`config.mk`:
```
export PLATFORM = ihp-sg13g2
export DESIGN_NAME = demux_1to2_stream
export DESIGN_NICKNAME = d
export VERILOG_FILES = /design/src/rtl/demux_pkg.sv /design/src/rtl/demux_out_slot.sv /design/src/rtl/demux_1to2_stream.sv
export SDC_FILE = /design/constraint.sdc
export NUM_CORES = 1
export LEC_CHECK = 0
export BUFFER_PORTS_ARGS = -buffer_cell sg13g2_buf_2
export CAP_MARGIN = 20
export CORE_UTILIZATION = 53
export CTS_CLUSTER_DIAMETER = 60
export CTS_CLUSTER_SIZE = 8
export DETAILED_ROUTE_END_ITERATION = 10
export GPL_TIMING_DRIVEN = 0
export PLACE_DENSITY = 0.87
export SLEW_MARGIN = 20
export SYNTH_ARGS = -nofsm -noshare
export SYNTH_HDL_FRONTEND = slang
export SYNTH_SLANG_ARGS = --single-unit
```
`constraint.sdc`:
```
create_clock -name clk -period 1.57 [get_ports clk]
set_input_delay 0.157 -clock clk [delete_from_list [all_inputs] [get_ports clk]]
set_output_delay 0.157 -clock clk [all_outputs]
set_load 0.05 [all_outputs]
```
`src/rtl/demux_pkg.sv`:
```
// Shared types and default widths for the 1-to-2 stream demultiplexer.
package demux_pkg;

  typedef enum logic {
    DEST0 = 1'b0,
    DEST1 = 1'b1
  } dest_e;

  localparam int DEMUX_W  = 8;
  localparam int DEMUX_CW = 8;

endpackage : demux_pkg

```
`src/rtl/demux_out_slot.sv`:
```
// One output slot of the demultiplexer: a one-word holding register with
// valid/ready handshake and a saturating count of words loaded into it.
module demux_out_slot #(
  parameter int W  = 8,
  parameter int CW = 8
) (
  input  logic          clk,
  input  logic          rst_n,
  input  logic          load,
  input  logic [W-1:0]  load_data,
  input  logic          ready,
  output logic          valid,
  output logic [W-1:0]  data,
  output logic [CW-1:0] cnt,
  output logic          can_accept
);

  logic          full;
  logic [W-1:0]  data_q;
  logic [CW-1:0] cnt_q;
  logic          drain;

  assign drain      = full && ready;
  assign can_accept = !full || ready;
  assign valid      = full;
  assign data       = data_q;
  assign cnt        = cnt_q;

  // A load in the same cycle as a drain wins, so the slot reloads and stays full.
  always_ff @(posedge clk or negedge rst_n) begin
    if (!rst_n) begin
      full   <= 1'b0;
      data_q <= '0;
    end else if (load) begin
      full   <= 1'b1;
      data_q <= load_data;
    end else if (drain) begin
      full   <= 1'b0;
    end
  end

  always_ff @(posedge clk or negedge rst_n) begin
    if (!rst_n) begin
      cnt_q <= '0;
    end else if (load && (cnt_q != {CW{1'b1}})) begin
      cnt_q <= cnt_q + CW'(1);
    end
  end

endmodule : demux_out_slot

```
`src/rtl/demux_1to2_stream.sv`:
```
// Registered 1-to-2 stream demultiplexer: steers each accepted input word
// into one of two independently stalling output slots.
module demux_1to2_stream
  import demux_pkg::*;
#(
  parameter int W  = DEMUX_W,
  parameter int CW = DEMUX_CW
) (
  input  logic          clk,
  input  logic          rst_n,
  input  logic [W-1:0]  in_data,
  input  logic          in_sel,
  input  logic          in_valid,
  output logic          in_ready,
  output logic [W-1:0]  out0_data,
  output logic          out0_valid,
  input  logic          out0_ready,
  output logic [W-1:0]  out1_data,
  output logic          out1_valid,
  input  logic          out1_ready,
  output logic [CW-1:0] cnt0,
  output logic [CW-1:0] cnt1
);

  dest_e dest;
  logic  can0;
  logic  can1;
  logic  accept;
  logic  load0;
  logic  load1;

  // in_ready looks only at the selected slot so a stalled neighbour never blocks.
  assign dest     = dest_e'(in_sel);
  assign in_ready = rst_n && ((dest == DEST0) ? can0 : can1);
  assign accept   = in_valid && in_ready;
  assign load0    = accept && (dest == DEST0);
  assign load1    = accept && (dest == DEST1);

  demux_out_slot #(.W(W), .CW(CW)) u_slot0 (
    .clk        (clk),
    .rst_n      (rst_n),
    .load       (load0),
    .load_data  (in_data),
    .ready      (out0_ready),
    .valid      (out0_valid),
    .data       (out0_data),
    .cnt        (cnt0),
    .can_accept (can0)
  );

  demux_out_slot #(.W(W), .CW(CW)) u_slot1 (
    .clk        (clk),
    .rst_n      (rst_n),
    .load       (load1),
    .load_data  (in_data),
    .ready      (out1_ready),
    .valid      (out1_valid),
    .data       (out1_data),
    .cnt        (cnt1),
    .can_accept (can1)
  );

endmodule : demux_1to2_stream

```
== Word-level counts from Yosys, hierarchy flattened ==
Cells that the tools add are included.

* Output and inout bits: 35
* Bits in registers: 34
* Bits of input ports: 14
* Logic and storage cells: 30

* Muxes and demuxes: 5
* Add/subtract/negate cells: 2
* Reductions and logical operators: 14
* Equality and inequality tests: 2
* Bitwise gates (word level): 1

{| class="wikitable"
|+ Operators with widths
! operator !! count
|-
| $add A8 B1 Y8 const B || 2
|-
| $ne A8 B8 Y1 const B || 2
|-
| $logic_and A1 B1 Y1 || 8
|-
| $mux W1 || 5
|-
| $reduce_bool A2 Y1 || 2
|-
| $logic_not A1 Y1 || 2
|-
| $logic_or A1 B1 Y1 || 2
|-
| $not A1 Y1 || 1
|}

== Depth between registers and ports, before layout ==
Gate-level depths: netlist of the first run.

* Word-level depth: 7
* Gate-level depth with buffers: 4
* Depth with buffers taken out: 3

== Modules after synthesis ==
A second synthesis of the first run with hierarchy kept.

* Cells, all modules: 121
* Area total of the unflattened synthesis: 2,708.9 um^2

{| class="wikitable"
|+ Modules (own cells, without submodules)
! module !! cells each !! sequential area each (um^2) !! area each (um^2) !! times used
|-
| demux_out_slot || 57 || 832.8 || 1,320.9 || 2
|-
| demux_1to2_stream || 7 || 0.0 || 67.1 || 1
|}

== Worst setup path after synthesis of the first run ==
OpenSTA, ideal clock, no wires.

* Kind: register to output
* From: register u_slot0.full, in the netlist u_slot0.valid
* To: output in_ready
* Data arrival time: 0.952 ns
* Buffers on the path: 1
* Stages on the path, launching flop included: 5
* Path slack: 0.461 ns
* Data required time: 1.413 ns
* Path through: dfrbpq_1 > nor2b_1 > buf_2 > mux2_1 > nor2b_1

* Cells in the longest elaborated chain, start to end: 4

{| class="wikitable"
|+ Ends and longest elaborated chain
! item !! RTL line !! text
|-
| start: declaration || demux_out_slot.sv:18 || <nowiki>logic full;</nowiki>
|-
| start signal: assignment || demux_out_slot.sv:32 || <nowiki>full <= 1'b0;</nowiki>
|-
| start signal: assignment || demux_out_slot.sv:35 || <nowiki>full <= 1'b1;</nowiki>
|-
| start signal: assignment || demux_out_slot.sv:38 || <nowiki>full <= 1'b0;</nowiki>
|-
| $logic_not A1 Y1 || demux_out_slot.sv:24 || <nowiki>assign can_accept = !full || ready;</nowiki>
|-
| $logic_or A1 B1 Y1 || demux_out_slot.sv:24 ||
|-
| $mux W1 || demux_1to2_stream.sv:34 || <nowiki>assign in_ready = rst_n && ((dest == DEST0) ? can0 : can1);</nowiki>
|-
| $logic_and A1 B1 Y1 || demux_1to2_stream.sv:34 ||
|-
| end: declaration || demux_1to2_stream.sv:14 || <nowiki>output logic in_ready,</nowiki>
|}

No other way between the ends.

== Worst setup path in the final report of the first run ==
* From: input rst_n
* To: register u_slot0.cnt_q[6], in the netlist u_slot0.cnt[6]

* Cells in the longest elaborated chain, start to end: 4

{| class="wikitable"
|+ Ends and longest elaborated chain
! item !! RTL line !! text
|-
| start: declaration || demux_1to2_stream.sv:10 || <nowiki>input logic rst_n,</nowiki>
|-
| $logic_and A1 B1 Y1 || demux_1to2_stream.sv:34 ||
|-
| $logic_and A1 B1 Y1 || demux_1to2_stream.sv:35 || <nowiki>assign accept = in_valid && in_ready;</nowiki>
|-
| $logic_and A1 B1 Y1 || demux_1to2_stream.sv:36 || <nowiki>assign load0 = accept && (dest == DEST0);</nowiki>
|-
| $logic_and A1 B1 Y1 || demux_out_slot.sv:45 || <nowiki>end else if (load && (cnt_q != {CW{1'b1}})) begin</nowiki>
|-
| end signal: assignment || demux_out_slot.sv:46 || <nowiki>cnt_q <= cnt_q + CW'(1);</nowiki>
|-
| end: declaration || demux_out_slot.sv:20 || <nowiki>logic [CW-1:0] cnt_q;</nowiki>
|}

No other way between the ends.
A chain may end at the register's enable or synchronous reset.

==> results of run 1 <==
-- where the power goes --
group | switching (mW) | internal (mW)
Sequential | 0.139 | 1.44
Clock | 0.209 | 0.221
Combinational | 0.525 | 0.251
-- cell families (layout without fill, tap and decap cells) --
logic type / after synthesis / in the layout / synth area share [%]
simple gates: 48 / 48 / 18.6
flops: 34 / 34 / 57.5
mux: 28 / 28 / 17.5
compound gates: 9 / 9 / 3.57
buf+inv: 9 / 81 / 2.26
xor+xnor: 1 / 1 / 0.501
-- cells in the mapped netlist (3+ instances only) --
master / instances / share of area (%)
a21o_1: 4 / 1.8
and4_1: 5 / 2.5
dfrbpq_1: 34 / 58
inv_1: 6 / 1.1
mux2_1: 28 / 18
nand2_1: 7 / 1.8
nand2b_1: 4 / 1.3
nand3_1: 9 / 2.8
nor3_1: 3 / 0.94
nor4_1: 3 / 1.1
nor4_2: 4 / 3.0
o21ai_1: 3 / 0.94
-- critical path, stage by stage --
cell and delay [ns]:
buf_2 0.05, buf_1 0.16, buf_2 0.19, buf_2 0.16, nand3b_1 0.10, buf_4 0.10, buf_1 0.15, nor4_1 0.25
mux2_1 0.22
-- layout make-up --
| class | count | area (µm²) | area share [%] |
|---|---|---|---|
| clock inverters | 6 | 32.7 | 0.912 |
| clock buffers | 9 | 131 | 3.65 |
| flip-flops and latches | 34 | 1670 | 46.5 |
| multi-input cells | 86 | 1160 | 32.5 |
| plain buffers | 3 | 32.7 | 0.912 |
| inverters | 6 | 32.7 | 0.912 |
| repair buffers | 57 | 521 | 14.5 |
-- path summary, 6_finish.rpt --
check | start | endpoint | slack, ns | cells after the start
worst max-delay path | rst_n | u_slot0.cnt[6] | 0.13 | 9
worst min-delay path | in_data[3] | u_slot0.data[3] | 0.14 | 2
worst max register to register | u_slot0.valid | u_slot0.cnt[6] | 0.46 | 5
worst min register to register | u_slot1.data[0] | u_slot1.data[0] | 0.32 | 1
max in group asynchronous | rst_n | u_slot0.cnt[1] | 0.92 | 4
min in group asynchronous | rst_n | u_slot0.cnt[6] | 0.29 | 2
-- registers in the layout, indices dropped and copies added (netlist names) --
| register | count |
|---|---|
| u_slot0.data | 8 |
| u_slot1.valid | 1 |
| u_slot0.valid | 1 |
| u_slot1.cnt | 8 |
| u_slot0.cnt | 8 |
| u_slot1.data | 8 |
-- metal layers --
metal	track usage (%)	vias up	wire length, µm
Metal1	-	640	-
Metal2	21.4	590	3330
Metal3	9.69	58	2330
Metal4	0.404	0	355
Metal5	0	-	0
-- through the flow --
step | hold WS, ns | TNS (ns)
floorplan | 0.254 | 0
global placement | 0.308 | 0
detailed placement | 0.312 | -4.43
CTS | 0.129 | 0
global route | 0.111 | 0
finish | 0.138 | 0
-- what timing repair did --
| item | CTS | global route |
|---|---|---|
| resized for setup | 1 | 1 |
| setup endpoints to repair | 9 | 1 |
| setup buffers | 1 | 0 |
| pin swaps | 1 | 0 |
==> flow_metrics.tcl, run 1 <==
set metrics [dict create \
    drtIter0Drc 70 \
    tap-cell-count 0 \
    period_share_pct 91.8 \
    syn_area_um2 2900 \
    synth_flop_cell "dfrbpq_1" \
    power_density_nw_per_um2 778 \
    core_um2 5270 \
    worst_slew_pin_slew_ns 0.307 \
    antenna_cells 0 \
    antenna_found_initial 0 \
    syn2layout_area_growth_pct 23.6 \
    nNetsFinal 211 \
    dpl-instance-area_um2 3390 \
    viasPerCell 6.41 \
    num_rows 19 \
    critPathRequiredTime_ns 1.67 \
    final_layout_size_suffix_gt1_share_pct 34.8 \
    fin_util_pct 67.9 \
    track_usage_pct 7.44 \
    final_cell_mix "buf_2 (52), dfrbpq_1 (34), mux2_1 (28)" \
    grt_pass1_wl_mm 9.53 \
    slew_viol_final 0 \
    pre_cts_slack_ns -0.280 \
    routed_wl_mm 6.01 \
    maxCapViolCount 0 \
    path_max_fanout 8 \
    hold_violations 0 \
    clk_pin_slew_ns 0.04 \
    clk_path_buf_depth 2 \
    status "finished, final reports clean" \
    period_minus_slack_ns 1.44 \
    grt_pass1_vias 1377 \
    start_kind "primary input" \
    finalInstanceArea_um2 3580 \
    grt-ovfl-total 0 \
    detail_route.first_pass.iterations 4 \
    irDropWorstVdd_v 0.00514 \
    synthDistinctLibCells 25 \
    instances_no_fill 201 \
    clock_latency_ns 0.22 \
    total_power_mw 2.79 \
    io-pin-count 49 \
    cts_sinks 34 \
    power_leakage_nw 126 \
    htree_levels 3 \
    fillers 259 \
    place_inst 185 \
    holdCritPathClass "primary input to flop" \
    io_buffers 48 \
    die_height_um 109 \
    dp_hpwl_mm 4.60 \
    final_common_cell "buf_2" \
    crit_type "primary input to flop" \
    fp.dieW_um 109 \
    fin_worst_skew_ns 0.00643 \
    fanout_violations 0 \
    fmax_ghz 0.694 \
    finalWorstSetupSlack_ns 0.129 \
    ant_nets 0 \
    synth_cells 129 \
    synth.avg_cell_area_um2 22.4 \
    cts_made_buffers 9 \
    setup_viol 0 \
    place.gp.congestion 0.532 \
    fp.dieArea_um2 11900 \
    yosysWarnings 1 \
    rsz0062_at_grt "false" \
    start_util_pct 54.9 \
    cts_tree "built" \
    synth_fp_nets 143 \
    ctsRootBufferMaster "buf_4" \
    route.vias.total 1288 \
    grt_start_max_net_pins 9 \
    seq_area_frac_synth_pct 57.5 \
    cp.arrival_ns 1.54 \
    slew_headroom_pct 87.8 \
    drc 0 \
    ys_ff_latch 34 \
    wl_per_cell_um 29.9 \
    cp-end-kind "flop" \
    hold_buffers 0 \
]
Note: power is estimated with default switching activity, not from simulation.
==> run 2, diff against run 1 <==
Settings changed: PLACE_DENSITY 0.87 to 0.88, SYNTH_HIERARCHICAL set to 1.
==> run 2 against run 1 <==
Effect of this change:
- routed wire length down 18%
- clock-buffer cell count stayed put
- clock power shrank 2%
- register-to-register slack lost 0.09 ns
- die area is 4.4% lower
- clock skew shrank 0.0016 ns
- sequential share of layout area rose by 3.0 points
- global-route usage shrank 1.1 points
- combinational power is 5.3% lower
- critical path type unchanged
- largest power group unchanged
==> flow_metrics.tcl, run 2 <==
set metrics [dict create \
    seq_area_frac_synth_pct 61.5 \
    instances_no_fill 192 \
    ctsRootBufferMaster "buf_4" \
    place_inst 177 \
    cp-end-kind "flop" \
    maxCapViolCount 0 \
    syn_area_um2 2710 \
    finalInstanceArea_um2 3370 \
    yosys.area_share.simple_pct 12.6 \
    grt-ovfl-total 0 \
    cts_resized 0 \
    worst_slew_pin_slew_ns 0.227 \
    worstPathCellList "buf_2, buf_1, buf_1, nand2_1, nor2_1, and3_1, buf_8, and4_1, mux2_1" \
    pre_cts_slack_ns 0.0301 \
    synth_mux_area_share_pct 16.1 \
    dp_hpwl_mm 3.88 \
    start_kind "primary input" \
    cp.arrival_ns 1.40 \
    rsz0062_at_grt "false" \
    clock_latency_ns 0.21 \
    tap-cell-count 0 \
    power_leakage_nw 115 \
    total_power_mw 2.70 \
    syn2layout_area_growth_pct 24.2 \
    hold_buffers 0 \
    tns_ns 0 \
    clk_path_buf_depth 2 \
    status "finished, final reports clean" \
    fillers 216 \
    yosysTopAreaCell "dfrbpq_1" \
    synth.most_common_cell "dfrbpq_1" \
    finalWorstSetupSlack_ns 0.255 \
    fin_worst_skew_ns 0.00484 \
    antenna_cells 0 \
    htree_levels 3 \
    routed_wl_mm 4.93 \
    fmax_ghz 0.761 \
    grt_pass1_vias 1179 \
    ys_ff_latch 34 \
    nNetsFinal 202 \
    synthDistinctLibCells 19 \
    wl_per_cell_um 25.7 \
    irDropWorstVdd_v 0.00538 \
    synth_fp_nets 135 \
    critPathRequiredTime_ns 1.66 \
    cp_common_cell "buf_1" \
    place.gp.congestion 0.473 \
    cts_sinks 34 \
    io_buffers 48 \
    dpl-instance-area_um2 3200 \
    track_usage_pct 6.39 \
    io-pin-count 49 \
    synth_xor_area_share_pct 1.07 \
    clk_pin_slew_ns 0.04 \
    core_um2 4830 \
    ant_nets 0 \
    holdCritPathClass "primary input to flop" \
    post-cts-setup-buffers 0 \
    final_cell_mix "buf_2 (48), dfrbpq_1 (34), mux2_1 (24)" \
    hold_violations 0 \
    slew_viol_final 0 \
    fin_util_pct 69.6 \
    synth_commonest_cells "dfrbpq_1 (34), mux2_1 (24), nand2_1 (14)" \
    drtIter0Drc 63 \
    slew_headroom_pct 90.9 \
    path_max_fanout 8 \
    synth_flop_cell "dfrbpq_1" \
    num_rows 18 \
    route.vias.total 1078 \
    grt_start_max_net_pins 9 \
    detail_route.first_pass.iterations 4 \
    fanout_violations 0 \
    synth_area_leaders "dfrbpq_1 (61%), mux2_1 (16%), nand2_1 (3.8%), a21oi_1 (2.7%), nand2b_1 (2.7%)" \
    die_height_um 106 \
    cts_tree "built" \
    cts_made_buffers 9 \
    fp.dieW_um 106 \
    setup_viol 0 \
    cp_slowest_stage_delay_ns 0.22 \
    synth.avg_cell_area_um2 22.4 \
    final_layout_size_suffix_gt1_share_pct 32.3 \
    viasPerCell 5.61 \
    synth_cells 121 \
    antenna_found_initial 0 \
    synth_compound_area_share_pct 5.49 \
    power_density_nw_per_um2 802 \
    slowest_stage "buf_1" \
    period_share_pct 83.7 \
    period_minus_slack_ns 1.31 \
    synth_top_area_share_pct 61.5 \
    crit_type "primary input to flop" \
    synth_comb_area_leader "multiplexers" \
    start_util_pct 56.0 \
    hold_ws_ns 0.145 \
    yosysWarnings 5 \
    grt_pass1_wl_mm 7.78 \
    drc 0 \
    final_common_cell "buf_2" \
    fp.dieArea_um2 11300 \
]
-- run 2: cells by family (layout without fill, tap and decap cells) --
logic type,Yosys count,count (layout)
AO/OA/AOI/OAI,15,15
XOR/XNOR,2,2
buffers and inverters,9,80
flip-flops,34,34
multiplexers,24,24
AND/OR/NAND/NOR,37,37
-- run 2: path summary, 6_finish.rpt --
path,slack (ns),from,cells past startpoint,end
max in group asynchronous,1.03,rst_n,3,u_slot1/data[0]
worst min-delay path,0.14,in_data[0],2,u_slot0/data[0]
min in group asynchronous,0.41,rst_n,3,u_slot1/valid
worst max register to register,0.37,u_slot1/valid,7,u_slot1/cnt[6]
worst max-delay path,0.26,rst_n,9,u_slot1/cnt[6]
worst min register to register,0.31,u_slot1/cnt[1],2,u_slot1/cnt[1]
-- run 2: metal layers --
layer | vias to the layer above | track usage, % | wire (µm)
Metal1 | 581 | - | -
Metal2 | 485 | 16.9 | 2780
Metal3 | 12 | 9.52 | 2090
Metal4 | 0 | 0 | 56
Metal5 | - | 0 | 0
-- run 2: final cells by class --
type / instances / area [µm²] / share of cell area (%)
Clock buffer: 9 / 131 / 3.88
Sequential cell: 34 / 1670 / 49.5
Clock inverter: 6 / 32.7 / 0.970
Buffer: 4 / 61.7 / 1.83
Multi-Input combinational cell: 78 / 954 / 28.4
Inverter: 5 / 27.2 / 0.809
Timing Repair Buffer: 56 / 494 / 14.7
-- run 2: report_power, final --
part | switching (mW) | internal [mW]
Sequential | 0.111 | 1.43
Clock | 0.200 | 0.221
Combinational | 0.500 | 0.235
Total | 0.811 | 1.89
-- run 2: critical path, delay by kind of cell --
family                 cells  cell delay (ns)
AND/OR/NAND/NOR            4             0.61
multiplexers               1             0.16
buffers and inverters      4             0.48
==> run 3, diff against run 2 <==
Settings changed: CORE_UTILIZATION 53 to 51, PLACE_DENSITY 0.88 to 0.85.
Clock period 1.57 ns to 1.3 ns, I/O delays scaled along.
==> run 3 against run 2 <==
Effect of this change:
- setup slack worse by 0.13 ns
- critical endpoint unchanged
- largest cell class unchanged
- sequential share of layout area is 0.053 points higher
- clock power is 23% higher
- clock-buffer cell count stayed put
- via count is 1.0% lower
==> flow_metrics.tcl, run 3 (synthesized netlist as in run 2, its figures left out) <==
set metrics [dict create \
    status "finished, final reports clean" \
    critPathRequiredTime_ns 1.40 \
    worstPathCellList "nand2b_1, nand2_1, nor2_2, and3_1, buf_8, and4_1, mux2_1" \
    io-pin-count 49 \
    irDropWorstVdd_v 0.0343 \
    wl_metal2_mm 2.63 \
    start_util_pct 54.9 \
    detail_route.first_pass.iterations 4 \
    route.vias.total 1067 \
    htree_levels 3 \
    period_share_pct 90.2 \
    grt_start_max_net_pins 9 \
    cpLargestDelayFamily "simple AND/OR/NAND/NOR gates" \
    place_inst 176 \
    routed_wl_mm 4.92 \
    grt-ovfl-total 0 \
    r2r-start "u_slot1/valid" \
    cts_made_buffers 9 \
    cp.arrival_ns 1.27 \
    finalInstanceArea_um2 3360 \
    drtIter0Drc 49 \
    track_usage_pct 6.21 \
    cp_slowest_stage_delay_ns 0.18 \
    slew_viol_final 0 \
    slowest_stage "dfrbpq_1" \
    final_cell_mix "buf_2 (48), dfrbpq_1 (34), mux2_1 (24)" \
    num_rows 18 \
    cts_sinks 34 \
    ant_nets 0 \
    core_um2 4930 \
    io_buffers 48 \
    fp.dieArea_um2 11600 \
    power_leakage_nw 121 \
    cp-end-kind "flop" \
    start_kind "flop" \
    place.gp.congestion 0.473 \
    holdCritPathClass "primary input to flop" \
    holdPathEnd "u_slot1/data[6]" \
    clk_pin_slew_ns 0.04 \
    maxCapViolCount 0 \
    antenna_found_initial 0 \
    fp.dieW_um 108 \
    nNetsFinal 200 \
    cts_tree "built" \
    wl_per_cell_um 25.9 \
    metal4WireLength_um 41 \
    fmax_ghz 0.853 \
    final_layout_size_suffix_gt1_share_pct 33.7 \
    cp-startpoint "u_slot1/valid" \
    clock_latency_ns 0.22 \
    rsz0062_at_grt "false" \
    grt_pass1_vias 1198 \
    reg2regPathDepth 7 \
    clk_path_buf_depth 2 \
    dp_hpwl_mm 3.85 \
    ctsRootBufferMaster "buf_4" \
    fin_worst_skew_ns 0.00340 \
    drc 0 \
    rr_endpoint "u_slot1/cnt[6]" \
    antenna_cells 0 \
    setup_viol 0 \
    tns_ns 0 \
    min-delay-start "in_data[6]" \
    crit_buf_inv 1 \
    total_power_mw 3.26 \
    crit_type "flop to flop" \
    period_minus_slack_ns 1.17 \
    dr_wl_metal3_mm 2.24 \
    worst_slew_pin_slew_ns 0.228 \
    min_path_cells 2 \
    tap-cell-count 0 \
    power_density_nw_per_um2 970 \
    grt_pass1_wl_mm 7.64 \
    syn2layout_area_growth_pct 24.1 \
    hold_buffers 0 \
    slew_headroom_pct 90.9 \
    dpl-instance-area_um2 3200 \
    reg2reg_slack_ns 0.13 \
    die_height_um 108 \
    hold_violations 0 \
    instances_no_fill 190 \
    final_common_cell "buf_2" \
    path_max_fanout 7 \
    fanout_violations 0 \
    viasPerCell 5.62 \
]
==> run 3: changes by cell type in the layout (fill, tap and decap cells not counted) <==
cell	change
buf_4	+1
nor2_2	+1
buf_1	-3
nor2_1	-1
==> run 3: repair_timing <==
| action | 4_1_cts | 5_1_grt |
|---|---|---|
| setup buffers | 0 | 0 |
| resized for setup | 2 | 1 |
| setup endpoints to repair | 16 | 1 |
==> run 3: layout make-up <==
type                    instances  area, µm²
inverters                       5       27.2
clock buffers                   9        131
flip-flops and latches         34       1670
plain buffers                   4       61.7
fillers                       229       1570
multi-input cells              78        958
clock inverters                 6       32.7
repair buffers                 54        486
==> run 3: worst reg2reg max path, stage by stage, from the launching register on <==
cell and delay, ns:
dfrbpq_1 0.18, nand2b_1 0.06, nand2_1 0.11, nor2_2 0.11, and3_1 0.16, buf_8 0.09
and4_1 0.18, mux2_1 0.17
==> run 3: metal layers <==
layer   vias to the layer above  part of all wire (%)  global-route usage (%)
Metal1                      574                     -                       -
Metal2                      487                    54                    16.1
Metal3                        6                    46                    9.56
Metal4                        0                  0.83                       0
Metal5                        -                     0                       0
==> run 3: power breakdown <==
group	internal, mW	switching (mW)	total, mW
clock network	0.267	0.252	0.519
logic	0.284	0.594	0.879
registers	1.73	0.134	1.86
total	2.28	0.980	3.26
==> run 3: how the worst max path moves through the flow <==
stage | endpoint | slack (ns) | depth (start not counted)
global placement | u_slot1/cnt[6] | -0.21 | 7
global route | u_slot1/cnt[6] | 0.04 | 7
floorplan | u_slot1/cnt[6] | 0.06 | 7
finish | u_slot1/cnt[6] | 0.13 | 7
detailed placement | u_slot1/cnt[6] | -0.33 | 9
CTS | u_slot1/cnt[6] | 0.08 | 7
==> run 3: through the flow <==
| stage | hold WS [ns] | setup WS (ns) | util, % |
|---|---|---|---|
| final | 0.108 | 0.128 | 68.2 |
| after global placement | 0.295 | -0.213 | 63.8 |
| after global routing | 0.0836 | 0.0414 | 68.2 |
| after detailed placement | 0.307 | -0.333 | 64.8 |
| after CTS | 0.0975 | 0.0771 | 68.1 |
| after floorplan | 0.227 | 0.0618 | - |
